--- config.mk ---
export PLATFORM = asap7
export DESIGN_NAME = lstm_step_scheduler
export DESIGN_NICKNAME = d
export VERILOG_FILES = /design/src/rtl/lstm_step_scheduler.sv
export SDC_FILE = /design/constraint.sdc
export NUM_CORES = 1
export LEC_CHECK = 0
export BUFFER_PORTS_ARGS = -buffer_cell BUFx4_ASAP7_75t_R
export CAP_MARGIN = 20
export CORE_MARGIN = 1.2
export CORE_UTILIZATION = 54
export CORNER = TC
export DETAILED_ROUTE_END_ITERATION = 6
export GPL_TIMING_DRIVEN = 0
export PLACE_DENSITY = 0.8
export SYNTH_ARGS = -nofsm -noshare
export SYNTH_HDL_FRONTEND = slang
export SYNTH_SLANG_ARGS = --single-unit
--- constraint.sdc ---
# times in ps, capacitances in fF
create_clock -name clk -period 580 [get_ports clk]
set_input_delay 29 -clock clk [delete_from_list [all_inputs] [get_ports clk]]
set_output_delay 29 -clock clk [all_outputs]
set_load 3 [all_outputs]
--- src/rtl/lstm_step_scheduler.sv ---
// lstm_step_scheduler: shares one lstm_unit among NUM_REQ requesters.
// A round-robin arbiter picks a requester. The FSM then issues one lstm_start
// per time step and waits for lstm_done, with a per-step timeout. It returns
// one response per accepted request. Every output comes straight from a
// register. Each output register is loaded with the value that belongs to the
// state being entered.
module lstm_step_scheduler #(
    parameter int NUM_REQ = 4,
    parameter int ID_W    = 2,
    parameter int LEN_W   = 8,
    parameter int TIMEOUT = 64,
    parameter int TO_W    = 8
) (
    input  logic                     clk,
    input  logic                     rst,
    input  logic [NUM_REQ-1:0]       req_valid,
    input  logic [NUM_REQ*LEN_W-1:0] req_len,
    input  logic [NUM_REQ-1:0]       req_clr,
    output logic [NUM_REQ-1:0]       req_ready,
    output logic                     lstm_start,
    output logic [ID_W-1:0]          lstm_ctx,
    output logic [LEN_W-1:0]         lstm_step,
    output logic                     lstm_clr_state,
    input  logic                     lstm_done,
    output logic                     rsp_valid,
    output logic [ID_W-1:0]          rsp_id,
    output logic [1:0]               rsp_status,
    output logic [LEN_W-1:0]         rsp_steps,
    input  logic                     rsp_ready,
    output logic                     busy
);

    localparam logic [1:0] STATUS_OK       = 2'b00;
    localparam logic [1:0] STATUS_TIMEOUT  = 2'b01;
    localparam logic [1:0] STATUS_ZERO_LEN = 2'b10;

    typedef enum logic [1:0] {
        ST_IDLE  = 2'd0,
        ST_ISSUE = 2'd1,
        ST_WAIT  = 2'd2,
        ST_RESP  = 2'd3
    } state_t;

    state_t             state_reg, state_next;
    logic [ID_W-1:0]    ptr_reg, ptr_next;
    logic [ID_W-1:0]    id_reg, id_next;
    logic [LEN_W-1:0]   len_reg, len_next;
    logic               clr_reg, clr_next;
    logic [LEN_W-1:0]   step_reg, step_next;
    logic [TO_W-1:0]    cnt_reg, cnt_next;

    logic [NUM_REQ-1:0] req_ready_reg, req_ready_next;
    logic               lstm_start_reg, lstm_start_next;
    logic [ID_W-1:0]    lstm_ctx_reg, lstm_ctx_next;
    logic [LEN_W-1:0]   lstm_step_reg, lstm_step_next;
    logic               lstm_clr_state_reg, lstm_clr_state_next;
    logic               rsp_valid_reg, rsp_valid_next;
    logic [ID_W-1:0]    rsp_id_reg, rsp_id_next;
    logic [1:0]         rsp_status_reg, rsp_status_next;
    logic [LEN_W-1:0]   rsp_steps_reg, rsp_steps_next;
    logic               busy_reg, busy_next;

    // Per-requester length fields, and the request vector rotated so that
    // bit 0 is the requester the pointer currently favours.
    logic [LEN_W-1:0]   len_arr [NUM_REQ];
    logic [NUM_REQ-1:0] rot_valid;
    logic [ID_W-1:0]    grant_off;
    logic [ID_W-1:0]    grant_id;
    logic [LEN_W-1:0]   step_inc;

    genvar gi;
    generate
        for (gi = 0; gi < NUM_REQ; gi++) begin : g_req
            assign len_arr[gi]   = req_len[gi*LEN_W +: LEN_W];
            assign rot_valid[gi] = req_valid[ptr_reg + ID_W'(gi)];
        end
    endgenerate

    assign step_inc = step_reg + LEN_W'(1);

    // State and output registers. Reset drops any transaction in flight.
    always_ff @(posedge clk) begin
        if (rst) begin
            state_reg          <= ST_IDLE;
            ptr_reg            <= '0;
            id_reg             <= '0;
            len_reg            <= '0;
            clr_reg            <= 1'b0;
            step_reg           <= '0;
            cnt_reg            <= '0;
            req_ready_reg      <= '0;
            lstm_start_reg     <= 1'b0;
            lstm_ctx_reg       <= '0;
            lstm_step_reg      <= '0;
            lstm_clr_state_reg <= 1'b0;
            rsp_valid_reg      <= 1'b0;
            rsp_id_reg         <= '0;
            rsp_status_reg     <= '0;
            rsp_steps_reg      <= '0;
            busy_reg           <= 1'b0;
        end else begin
            state_reg          <= state_next;
            ptr_reg            <= ptr_next;
            id_reg             <= id_next;
            len_reg            <= len_next;
            clr_reg            <= clr_next;
            step_reg           <= step_next;
            cnt_reg            <= cnt_next;
            req_ready_reg      <= req_ready_next;
            lstm_start_reg     <= lstm_start_next;
            lstm_ctx_reg       <= lstm_ctx_next;
            lstm_step_reg      <= lstm_step_next;
            lstm_clr_state_reg <= lstm_clr_state_next;
            rsp_valid_reg      <= rsp_valid_next;
            rsp_id_reg         <= rsp_id_next;
            rsp_status_reg     <= rsp_status_next;
            rsp_steps_reg      <= rsp_steps_next;
            busy_reg           <= busy_next;
        end
    end

    // Arbitration, next-state logic and output values for the state being entered.
    always_comb begin
        state_next          = state_reg;
        ptr_next            = ptr_reg;
        id_next             = id_reg;
        len_next            = len_reg;
        clr_next            = clr_reg;
        step_next           = step_reg;
        cnt_next            = cnt_reg;
        req_ready_next      = '0;
        lstm_start_next     = 1'b0;
        lstm_ctx_next       = lstm_ctx_reg;
        lstm_step_next      = lstm_step_reg;
        lstm_clr_state_next = 1'b0;
        rsp_valid_next      = rsp_valid_reg;
        rsp_id_next         = rsp_id_reg;
        rsp_status_next     = rsp_status_reg;
        rsp_steps_next      = rsp_steps_reg;

        // The lowest set bit of the rotated vector is the first requester
        // at or after the pointer.
        grant_off = '0;
        for (int i = NUM_REQ - 1; i >= 0; i--) begin
            if (rot_valid[i]) begin
                grant_off = ID_W'(i);
            end
        end
        grant_id = ptr_reg + grant_off;

        case (state_reg)
            ST_IDLE: begin
                if (|req_valid) begin
                    id_next        = grant_id;
                    len_next       = len_arr[grant_id];
                    clr_next       = req_clr[grant_id];
                    ptr_next       = grant_id + ID_W'(1);
                    step_next      = '0;
                    req_ready_next = NUM_REQ'(1) << grant_id;
                    if (len_arr[grant_id] == '0) begin
                        state_next      = ST_RESP;
                        rsp_valid_next  = 1'b1;
                        rsp_id_next     = grant_id;
                        rsp_status_next = STATUS_ZERO_LEN;
                        rsp_steps_next  = '0;
                    end else begin
                        state_next          = ST_ISSUE;
                        lstm_start_next     = 1'b1;
                        lstm_ctx_next       = grant_id;
                        lstm_step_next      = '0;
                        lstm_clr_state_next = req_clr[grant_id];
                        cnt_next            = '0;
                    end
                end
            end
            ST_ISSUE: begin
                // The ISSUE cycle counts toward the timeout window. A done
                // pulse here is ignored.
                state_next = ST_WAIT;
                cnt_next   = cnt_reg + TO_W'(1);
            end
            ST_WAIT: begin
                if (lstm_done) begin
                    step_next = step_inc;
                    if (step_inc == len_reg) begin
                        state_next      = ST_RESP;
                        rsp_valid_next  = 1'b1;
                        rsp_id_next     = id_reg;
                        rsp_status_next = STATUS_OK;
                        rsp_steps_next  = len_reg;
                    end else begin
                        state_next          = ST_ISSUE;
                        lstm_start_next     = 1'b1;
                        lstm_ctx_next       = id_reg;
                        lstm_step_next      = step_inc;
                        lstm_clr_state_next = clr_reg && (step_inc == '0);
                        cnt_next            = '0;
                    end
                end else if (cnt_reg == TO_W'(TIMEOUT - 1)) begin
                    state_next      = ST_RESP;
                    rsp_valid_next  = 1'b1;
                    rsp_id_next     = id_reg;
                    rsp_status_next = STATUS_TIMEOUT;
                    rsp_steps_next  = step_reg;
                end else begin
                    cnt_next = cnt_reg + TO_W'(1);
                end
            end
            ST_RESP: begin
                if (rsp_ready) begin
                    state_next      = ST_IDLE;
                    rsp_valid_next  = 1'b0;
                    rsp_id_next     = '0;
                    rsp_status_next = '0;
                    rsp_steps_next  = '0;
                    lstm_ctx_next   = '0;
                    lstm_step_next  = '0;
                end
            end
            default: begin
                state_next = ST_IDLE;
            end
        endcase

        busy_next = (state_next != ST_IDLE);
    end

    assign req_ready      = req_ready_reg;
    assign lstm_start     = lstm_start_reg;
    assign lstm_ctx       = lstm_ctx_reg;
    assign lstm_step      = lstm_step_reg;
    assign lstm_clr_state = lstm_clr_state_reg;
    assign rsp_valid      = rsp_valid_reg;
    assign rsp_id         = rsp_id_reg;
    assign rsp_status     = rsp_status_reg;
    assign rsp_steps      = rsp_steps_reg;
    assign busy           = busy_reg;

endmodule
==> parameters.txt, run 1 <==
Parameter                              Value

Pwr
  Leak pwr    71.9 nW
  Net Sw Power    0.144 mW
  Fraction of power consumed by sequential logic    32.5%
  Power Dens Cells    6090 nW/um^2
  Clock power share    32.0%
  Worst IR Drop VDD    4.50 mV
  Proportion of power drawn by combinational gates    35.5%
  Sw Share    31.2%
  Internal power summed over all cells    0.318 mW

CTS
  Total setup buffers inserted after CTS    0
  Hold buffer count at cts    0
  Number of gates given a new drive strength after cts    0
  Skew-Pair Late Insertion Delay    64 ps
  Root buffer cell    BUFx4
  Number of H-tree levels    3
  Clock tree from TritonCTS    done
  Clock input transition at the sequential cells of the worst setup and hold paths    23 ps
  Number of buffers added by the clock tree synthesis step    9
  Num Clock Sinks    61
  Maximum number of buffers from clock root to sink    2

Timing
  Shortest clock period the worst path allows after layout    443 ps
  Number of failing hold endpoints at the final stage    0
  Pins Over Slew Limit    0
  Transition time at the pin with the least slew margin    82.3 ps
  F_max    2260 MHz
  Worst rel slew slack    74.3%
  Setup TNS Final    0 ps
  Worst clock skew    4.12 ps
  Final-report setup violation count    0
  RSZ-0062 raised after global routing    false
  Final period utilization    76.4%
  Worst hold slack    8.75 ps

Die
  Ports    74
  Effective utilization at floorplan    55.9%
  Die Area    176 um^2
  Vert. Die Dim    13.3 um
  Row count    39
  Standard cell core area    114 um^2
  Width of the die    13.3 um

Route
  Detail-routed via count per cell    7.66
  Number of DRC violations after detailed-routing iteration 0    114
  Via count of the routed design    5287
  Final routed DRC violation total    0
  Routed WL per cell    2.08 um
  Antenna-violating nets left    0
  Total length of routed wires    1440 um
  Drt first pass iters    4

GRT
  Vias in the first global route    4839
  Largest net degree at the start of global routing    12
  Global-route wire length before repair    2270 um
  Global route overflow    0
  GRT Overall Usage    9.72%

Run
  Count of maximum capacitance violations    0

Synth
  Flip-flop and latch count after synthesis    61
  Mean cell area of the mapped netlist    0.121 um^2
  Leading cell type by number of instances after synthesis    INVx1
  Post-Synthesis Cell Area    63.6 um^2
  Cell types occupying the most area after synthesis    DFFHQNx1, OA211x2, OA21x2
  Synthesis warning total    1
  Count of unique library cells instantiated by Yosys    37
  Gate count of the mapped netlist    526
  Net count of the mapped netlist    570
  Fraction of synthesized cell area taken by the top area cell type    28.0%
  Top cells by count, synth    INVx1, DFFHQNx1, OA211x2
  Primary FF master, synth    DFFHQNx1
  Sequential cell area fraction in the yosys report    28.0%
  Fraction of registers with async set/reset    0%
  Synth area leader    DFFHQNx1

Worst setup path
  WP data arrival    493 ps
  Setup crit end kind    register
  Critical path fanouts, max    10
  CP Capture Point    lstm_step[5]
  FF-to-FF Start    ptr_reg[1]
  Origin of the worst setup path    ptr_reg[1]
  CP most frequent cell    AO22x1
  Sequence of cells on the critical path    BUFx3, INVx1, AO22x1, AO22x1, OR4x1, AO22x1, OR5x1, BUFx6f, AO21x1, BUFx6f, OAI21x1
  Endpoint of the worst register-to-register path    lstm_step[5]
  Critical-path cell with the highest stage delay    DFFHQNx1
  Reg2reg setup slack    137 ps
  Length in cells of the worst reg-to-reg path    11
  Data required time at the worst endpoint    630 ps
  Startpoint class of the critical path    register
  Slowest cell delay on critical path    71 ps
  Worst Setup Path Type    reg2reg

Status
  Run status    complete, no violations

Place
  Final GP Congestion    0.597
  Half-perimeter wire length of the detailed placement result    1140 um
  # port buffers    70

Finish
  Area Overhead vs Synth    19.3%
  Proportion of layout cells with a drive suffix above 1    42.5%
  Antenna Diode Count    0
  Layout Nets    651

Hold path
  Class of the tightest hold or removal check    in2reg
==> power by group through the flow <==
stage	combinational [mW]	sequential (mW)	clock, mW
3_5_place_dp	0.163	0.155	0
3_3_place_gp	0.161	0.155	0
6_report	0.164	0.150	0.148
2_1_floorplan	0.131	0.154	0
5_1_grt	0.171	0.151	0.151
4_1_cts	0.163	0.150	0.148
==> worst min path at each step <==
stage,slack (ps),cells after the start,from,end
CTS,9,3,rst,cnt_reg[6]
global route,8,3,rst,cnt_reg[6]
global placement,68,2,lstm_step[6],lstm_step[6]
finish,9,3,rst,cnt_reg[6]
floorplan,67,2,lstm_step[0],lstm_step[0]
detailed placement,69,2,lstm_step[4],lstm_step[4]
==> per-stage QoR <==
| stage | std cells | power, mW | utilization, % | area [um^2] | worst slack (ps) |
|---|---|---|---|---|---|
| after global routing | 690 | 0.473 | 66.7 | 75.9 | 129 |
| after CTS | 690 | 0.461 | 66.7 | 75.9 | 143 |
| after global placement | 674 | 0.316 | 64.2 | 73.0 | 147 |
| after detailed placement | 674 | 0.318 | 64.2 | 73.0 | 143 |
| after floorplan | 526 | 0.286 | - | 63.6 | 174 |
| final | 690 | 0.462 | 66.7 | 75.9 | 137 |
==> placed cells by master, fill, tap and decap left out, types with 2 or more instances in the layout <==
cell       n
OAI22x1    2
XNOR2x2   10
OA21x2    33
BUFx10     2
BUFx24     3
DFFHQNx1  61
AOI22x1    5
INVx1     65
AO32x1     2
NAND2x1   25
AO31x2     2
OA211x2   36
AND3x1    28
NOR2x1    20
AO22x1     7
OAI21x1   23
OA31x2     2
BUFx2     29
AND4x1     5
AOI211x1   2
NAND3x1    2
AO221x1   11
BUFx6f     4
OR2x2     24
AOI21x1   11
XOR2x2     3
AO211x2   10
BUFx4     79
AND2x2    11
OR3x1     28
OR4x1     13
OR5x1     10
AO21x1    29
BUFx3      7
==> cells by family after synthesis <==
family	count (synthesis)	share of synthesized area, %
AOI/OAI and AO/OA	179	34.7
DFF	61	28.0
buffers and inverters	105	9.67
xor gates and xnor gates	13	3.28
and+or+nand+nor	168	24.4
==> worst max-delay path, delay by kind of cell, from the launching register on <==
family | cells | cell delay [ps]
compound gates | 5 | 145
buf+inv | 4 | 101
flops | 1 | 71
simple gates | 2 | 107
==> area by class of cell <==
cell class                 count  area (um^2)
buffer                        40         3.31
clock buffer                  15         2.76
clock inverter                 1       0.0729
fill                         612         37.9
inverter                      65         2.84
multi-input combinational    360         39.7
sequential                    61         17.8
tap                           78         2.27
timing repair buffer          70         7.14
==> metal layers <==
metal,up-vias,global-route usage (%),wire (um)
M7,-,0,0
M6,0,0,0
M5,0,2.66,47
M4,58,3.17,147
M3,352,20.2,719
M2,2832,21.1,523
M1,2045,-,-
Note: power is estimated with default switching activity, not from simulation.
==> run 2: changes to the inputs <==
- CORE_UTILIZATION: 54 -> 53
- PLACE_DENSITY: 0.8 -> 0.82
- clock period: 580 -> 370 ps (I/O delays scaled with it)
==> run 2 against run 1 <==
  * The run now ends with setup timing unresolved
  * Sequential share of layout area shrank 0.65 points
  * Largest cell class unchanged
  * Cell count increased by 3.6%
  * Non-clock buffer count up 23
  * Clock power is 27% higher
  * Register-to-register slack got worse by 190 ps
  * Core utilization shrank 0.43 points
  * Setup slack lost 190 ps
  * First-iteration DRC count is 23% higher
  * Highest routed layer unchanged
  * Via count shrank 1.2%
==> parameters.txt, run 2 (synthesized netlist as in run 1, its figures left out) <==
Parameter                              Value

Status
  Run status    finished with violations
  Failing checks    setup timing

Timing
  Shortest clock period the worst path allows after layout    420 ps
  F_max    2380 MHz
  Final-report setup violation count    33
  Worst rel slew slack    74.2%
  Final period utilization    113%
  Transition time at the pin with the least slew margin    82.6 ps
  Number of failing hold endpoints at the final stage    0
  Least setup slack across all paths after layout    -49.5 ps
  Worst hold slack    8.97 ps
  RSZ-0062 raised after global routing    true
  Worst clock skew    4.03 ps
  Pins Over Slew Limit    0

Route
  Number of DRC violations after detailed-routing iteration 0    140
  Wire length on M2    527 um
  Length of routed M4 wiring    138 um
  M3 wire length    696 um
  Detail-routed via count per cell    7.30
  Antenna-violating nets left    0
  Via count of the routed design    5222
  Total length of routed wires    1410 um
  Drt first pass iters    4
  Routed WL per cell    1.97 um
  Final routed DRC violation total    0

Worst setup path
  CP most frequent cell    BUFx6f
  Worst Setup Path Type    reg2reg
  Critical-path cell with the highest stage delay    DFFHQNx1
  Slowest cell delay on critical path    71 ps
  Setup crit end kind    register
  Endpoint of the worst register-to-register path    rsp_steps[1]
  CP bufs+invs    2
  WP data arrival    478 ps
  Reg2reg setup slack    -50 ps
  Data required time at the worst endpoint    428 ps
  Startpoint class of the critical path    register
  Largest delay share family, worst path    compound AO/OA/AOI/OAI gates
  Sequence of cells on the critical path    NOR2x1, AO221x2, BUFx6f, AND3x1, OR4x1, AO22x1, OR5x1, BUFx6f, OA21x2, OA211x2
  FF-to-FF Start    ptr_reg[1]
  Critical path fanouts, max    8
  Length in cells of the worst reg-to-reg path    10

Pwr
  Leak pwr    77.1 nW
  Power Dens Cells    8840 nW/um^2
  Worst IR Drop VDD    5.37 mV

Finish
  Commonest cells after routing, fill and taps aside    BUFx4, INVx1, DFFHQNx1, OA211x2, OA21x2
  Layout Nets    674
  Most frequent standard cell in the layout excluding fill and tap cells    BUFx4
  Area Overhead vs Synth    22.7%
  Filler cell count in the final layout    612
  Antenna Diode Count    0
  Final design utilization    66.3%
  Proportion of layout cells with a drive suffix above 1    45.7%

Die
  Row count    40
  Vert. Die Dim    13.4 um
  Die Area    178 um^2
  Standard cell core area    118 um^2
  Ports    74
  Width of the die    13.4 um
  Effective utilization at floorplan    54.0%

CTS
  Num Clock Sinks    61
  Number of H-tree levels    3
  Skew-Pair Late Insertion Delay    62 ps
  Root buffer cell    BUFx4
  Maximum number of buffers from clock root to sink    2
  Clock input transition at the sequential cells of the worst setup and hold paths    20 ps
  Number of buffers added by the clock tree synthesis step    9
  Clock tree from TritonCTS    done

GRT
  Vias in the first global route    4893
  Global route overflow    0
  Global-route wire length before repair    2270 um
  Largest net degree at the start of global routing    11
  GRT Overall Usage    9.62%

Hold path
  Worst min-delay path startpoint    req_valid[3]
  Hold endpoint    req_ready[1]
  Class of the tightest hold or removal check    in2reg
  Hold Path Stages    4

Place
  # port buffers    70
  Minimum setup slack after placement    -47.5 ps
  Half-perimeter wire length of the detailed placement result    1090 um
  Final GP Congestion    0.612

Run
  Count of maximum capacitance violations    0
## run 2: worst max path at each step
stage	from	end	cells past startpoint
final	ptr_reg[1]	rsp_steps[1]	10
after global routing	ptr_reg[1]	rsp_steps[7]	10
after CTS	ptr_reg[0]	rsp_steps[1]	10
after detailed placement	ptr_reg[1]	lstm_step[6]	10
after global placement	ptr_reg[1]	lstm_step[6]	10
after floorplan	ptr_reg[1]	lstm_step[0]	11
## run 2: cell type report
cell class	instances	area, um^2	area share [%]
flip-flops and latches	61	17.8	22.8
well taps	80	2.33	2.99
clock buffers	16	2.27	2.91
inverters	65	2.86	3.66
multi-input cells	360	39.8	51.0
plain buffers	39	3.76	4.82
repair buffers	94	9.20	11.8
## run 2: what timing repair did
item                                   CTS  global route
endpoints found under the hold margin    5             0
pin swaps                                9             3
setup endpoints to repair               34            34
hold buffers                             1             0
gates cloned                             3             0
gates resized for setup                  8             3
setup buffers                           14             6
## run 2: worst register-to-register path: cells and delay by family (launching register included)
family	cells	stage delay [ps]
buffers and inverters	2	50
AND/OR/NAND/NOR	4	145
AO/OA/AOI/OAI	4	150
flip-flops	1	71
## run 2: metal layers
layer	vias to the layer above	track usage, %	part of all wire, %
M1	2091	-	-
M2	2753	21.3	37
M3	326	19.6	49
M4	52	3.31	9.8
M5	0	2.51	3.5
M6	0	0	0
M7	-	0	0
## run 2: metrics by stage
stage	std cells	power, mW	TNS (ps)	instance area (um^2)
global placement	676	0.497	-1170	73.5
detailed placement	676	0.500	-1225	73.5
finish	715	0.690	-1265	78.1
floorplan	526	0.450	-358	64.0
global route	715	0.709	-1521	78.1
CTS	710	0.686	-1065	77.5
## run 2: power by group
part	leakage (nW)	switching (mW)	internal (mW)
combinational	60.4	0.135	0.131
sequential	13.6	0.0126	0.223
clock	3.05	0.0720	0.116
total	77.1	0.219	0.471
==> run 3: changes to the inputs <==
- CORE_UTILIZATION: 53 -> 30
- PLACE_DENSITY: 0.82 -> 0.54
- RECOVER_POWER: not set -> 50
==> run 3 against run 2 <==
  * The run still ends with setup timing unresolved
  * Maximum frequency is 0.86% lower
  * Global-route usage is 2.7 points lower
  * Sequential share of layout area fell by 0.33 points
==> parameters.txt, run 3 (synthesized netlist as in run 1, its figures left out) <==
Parameter                              Value

Status
  Run status    finished with violations
  Failing checks    setup timing

Hold path
  Hold Path Stages    5
  Class of the tightest hold or removal check    in2reg
  Hold endpoint    req_ready[1]
  Worst min-delay path startpoint    req_valid[0]

CTS
  Number of H-tree levels    3
  Skew-Pair Late Insertion Delay    63 ps
  Clock input transition at the sequential cells of the worst setup and hold paths    22 ps
  Root buffer cell    BUFx4
  Maximum number of buffers from clock root to sink    2
  Num Clock Sinks    61
  Number of buffers added by the clock tree synthesis step    9
  Clock tree from TritonCTS    done

Worst setup path
  Setup crit end kind    register
  Startpoint class of the critical path    register
  Length in cells of the worst reg-to-reg path    10
  Reg2reg setup slack    -53 ps
  Worst Setup Path Type    reg2reg
  Data required time at the worst endpoint    427 ps
  FF-to-FF Start    ptr_reg[1]
  Endpoint of the worst register-to-register path    rsp_steps[7]
  WP data arrival    480 ps
  Critical path fanouts, max    8

Die
  Row count    53
  Width of the die    17.0 um
  Ports    74
  Vert. Die Dim    17.0 um
  Die Area    288 um^2
  Standard cell core area    207 um^2
  Effective utilization at floorplan    30.7%

Timing
  F_max    2360 MHz
  Least setup slack across all paths after layout    -53.2 ps
  Final-report setup violation count    34
  Setup TNS Final    -1352 ps
  RSZ-0062 raised after global routing    true
  Pins Over Slew Limit    0
  Number of failing hold endpoints at the final stage    0
  Worst clock skew    4.47 ps
  Shortest clock period the worst path allows after layout    423 ps
  Transition time at the pin with the least slew margin    85.4 ps
  Final period utilization    114%
  Worst hold slack    11.3 ps
  Worst rel slew slack    73.3%

Finish
  Area Overhead vs Synth    24.5%
  Antenna Diode Count    0
  Commonest cells after routing, fill and taps aside    BUFx4, INVx1, DFFHQNx1, OA211x2, OA21x2
  Proportion of layout cells with a drive suffix above 1    46.4%
  Layout Nets    683
  Filler cell count in the final layout    1033
  Most frequent standard cell in the layout excluding fill and tap cells    BUFx4
  Number of standard cells in the final layout excluding fillers    748
  Final design area excluding fillers    79.2 um^2
  Area of combinational cells with multiple inputs    39.9 um^2
  Sequential cell area    17.8 um^2
  Final design utilization    38.3%

GRT
  Global route overflow    0
  Largest net degree at the start of global routing    11
  GRT Overall Usage    6.94%
  Global-route wire length before repair    2530 um
  Vias in the first global route    4911

Pwr
  Worst IR Drop VDD    2.01 mV
  Leak pwr    78.2 nW
  Power Dens Cells    8190 nW/um^2
  Final Power    0.649 mW

Run
  Count of maximum capacitance violations    0

Place
  # port buffers    70
  Half-perimeter wire length of the detailed placement result    1270 um
  Cell count after placement    702
  Placement Cell Area    74.2 um^2
  Minimum setup slack after placement    -52.7 ps
  Final GP Congestion    0.553

Route
  Detail-routed via count per cell    6.97
  Via count of the routed design    5216
  Antenna-violating nets left    0
  Routed WL per cell    2.18 um
  Number of DRC violations after detailed-routing iteration 0    99
  Final routed DRC violation total    0
  Total length of routed wires    1630 um
  Drt first pass iters    3
[run 3: changes by cell type in the layout (fill, tap and decap cells not counted)]
cell | before | now
INVx3 | 0 | 2
INVx5 | 0 | 1
BUFx10 | 3 | 1
BUFx3 | 26 | 30
BUFx6f | 11 | 16
NAND2x1 | 25 | 24
BUFx2 | 26 | 24
NAND2x2 | 0 | 1
BUFx24 | 1 | 0
[run 3: where the power goes]
| part | total, mW | switching (mW) | internal (mW) |
|---|---|---|---|
| clock | 0.138 | 0.0747 | 0.0636 |
| combinational | 0.275 | 0.138 | 0.137 |
| sequential | 0.235 | 0.0125 | 0.223 |
[run 3: layout make-up]
cell class                      count  share of cell area (%)
Multi-Input combinational cell    360                    50.4
Sequential cell                    61                    22.5
Timing Repair Buffer              103                    12.9
Buffer                             39                    4.86
Tap cell                          106                    3.90
Inverter                           65                    3.61
Clock buffer                       11                    1.56
Clock inverter                      3                   0.313
[run 3: critical path, cell delays in order (launching register included)]
cell	delay, ps
DFFHQNx1	72
NOR2x1	22
AO221x2	47
BUFx3	27
AND3x1	17
OR4x1	42
AO22x1	31
OR5x1	57
BUFx6f	27
OA21x2	35
OA211x2	36
[run 3: what timing repair did]
item / in CTS / in global routing
hold buffers: 1 / 1
gates cloned: 2 / 0
endpoints found under the setup margin: 34 / 34
hold endpoints to repair: 5 / 1
pin swaps: 9 / 14
setup buffers: 15 / 14
gates resized for setup: 15 / 6
[run 3: worst max path at each step]
stage,from,end
after detailed placement,ptr_reg[0],lstm_step[3]
final,ptr_reg[1],rsp_steps[7]
after global placement,ptr_reg[0],lstm_step[3]
after CTS,ptr_reg[1],rsp_steps[7]
after floorplan,ptr_reg[1],lstm_step[0]
after global routing,ptr_reg[1],rsp_steps[7]
[run 3: metal layers]
metal | up-vias | global-route usage, % | wire length [um]
M1 | 2107 | - | -
M4 | 43 | 2.63 | 107
M7 | - | 0 | 0
M6 | 0 | 0 | 0
M2 | 2852 | 14.7 | 639
M3 | 214 | 15.0 | 857
M5 | 0 | 1.21 | 26
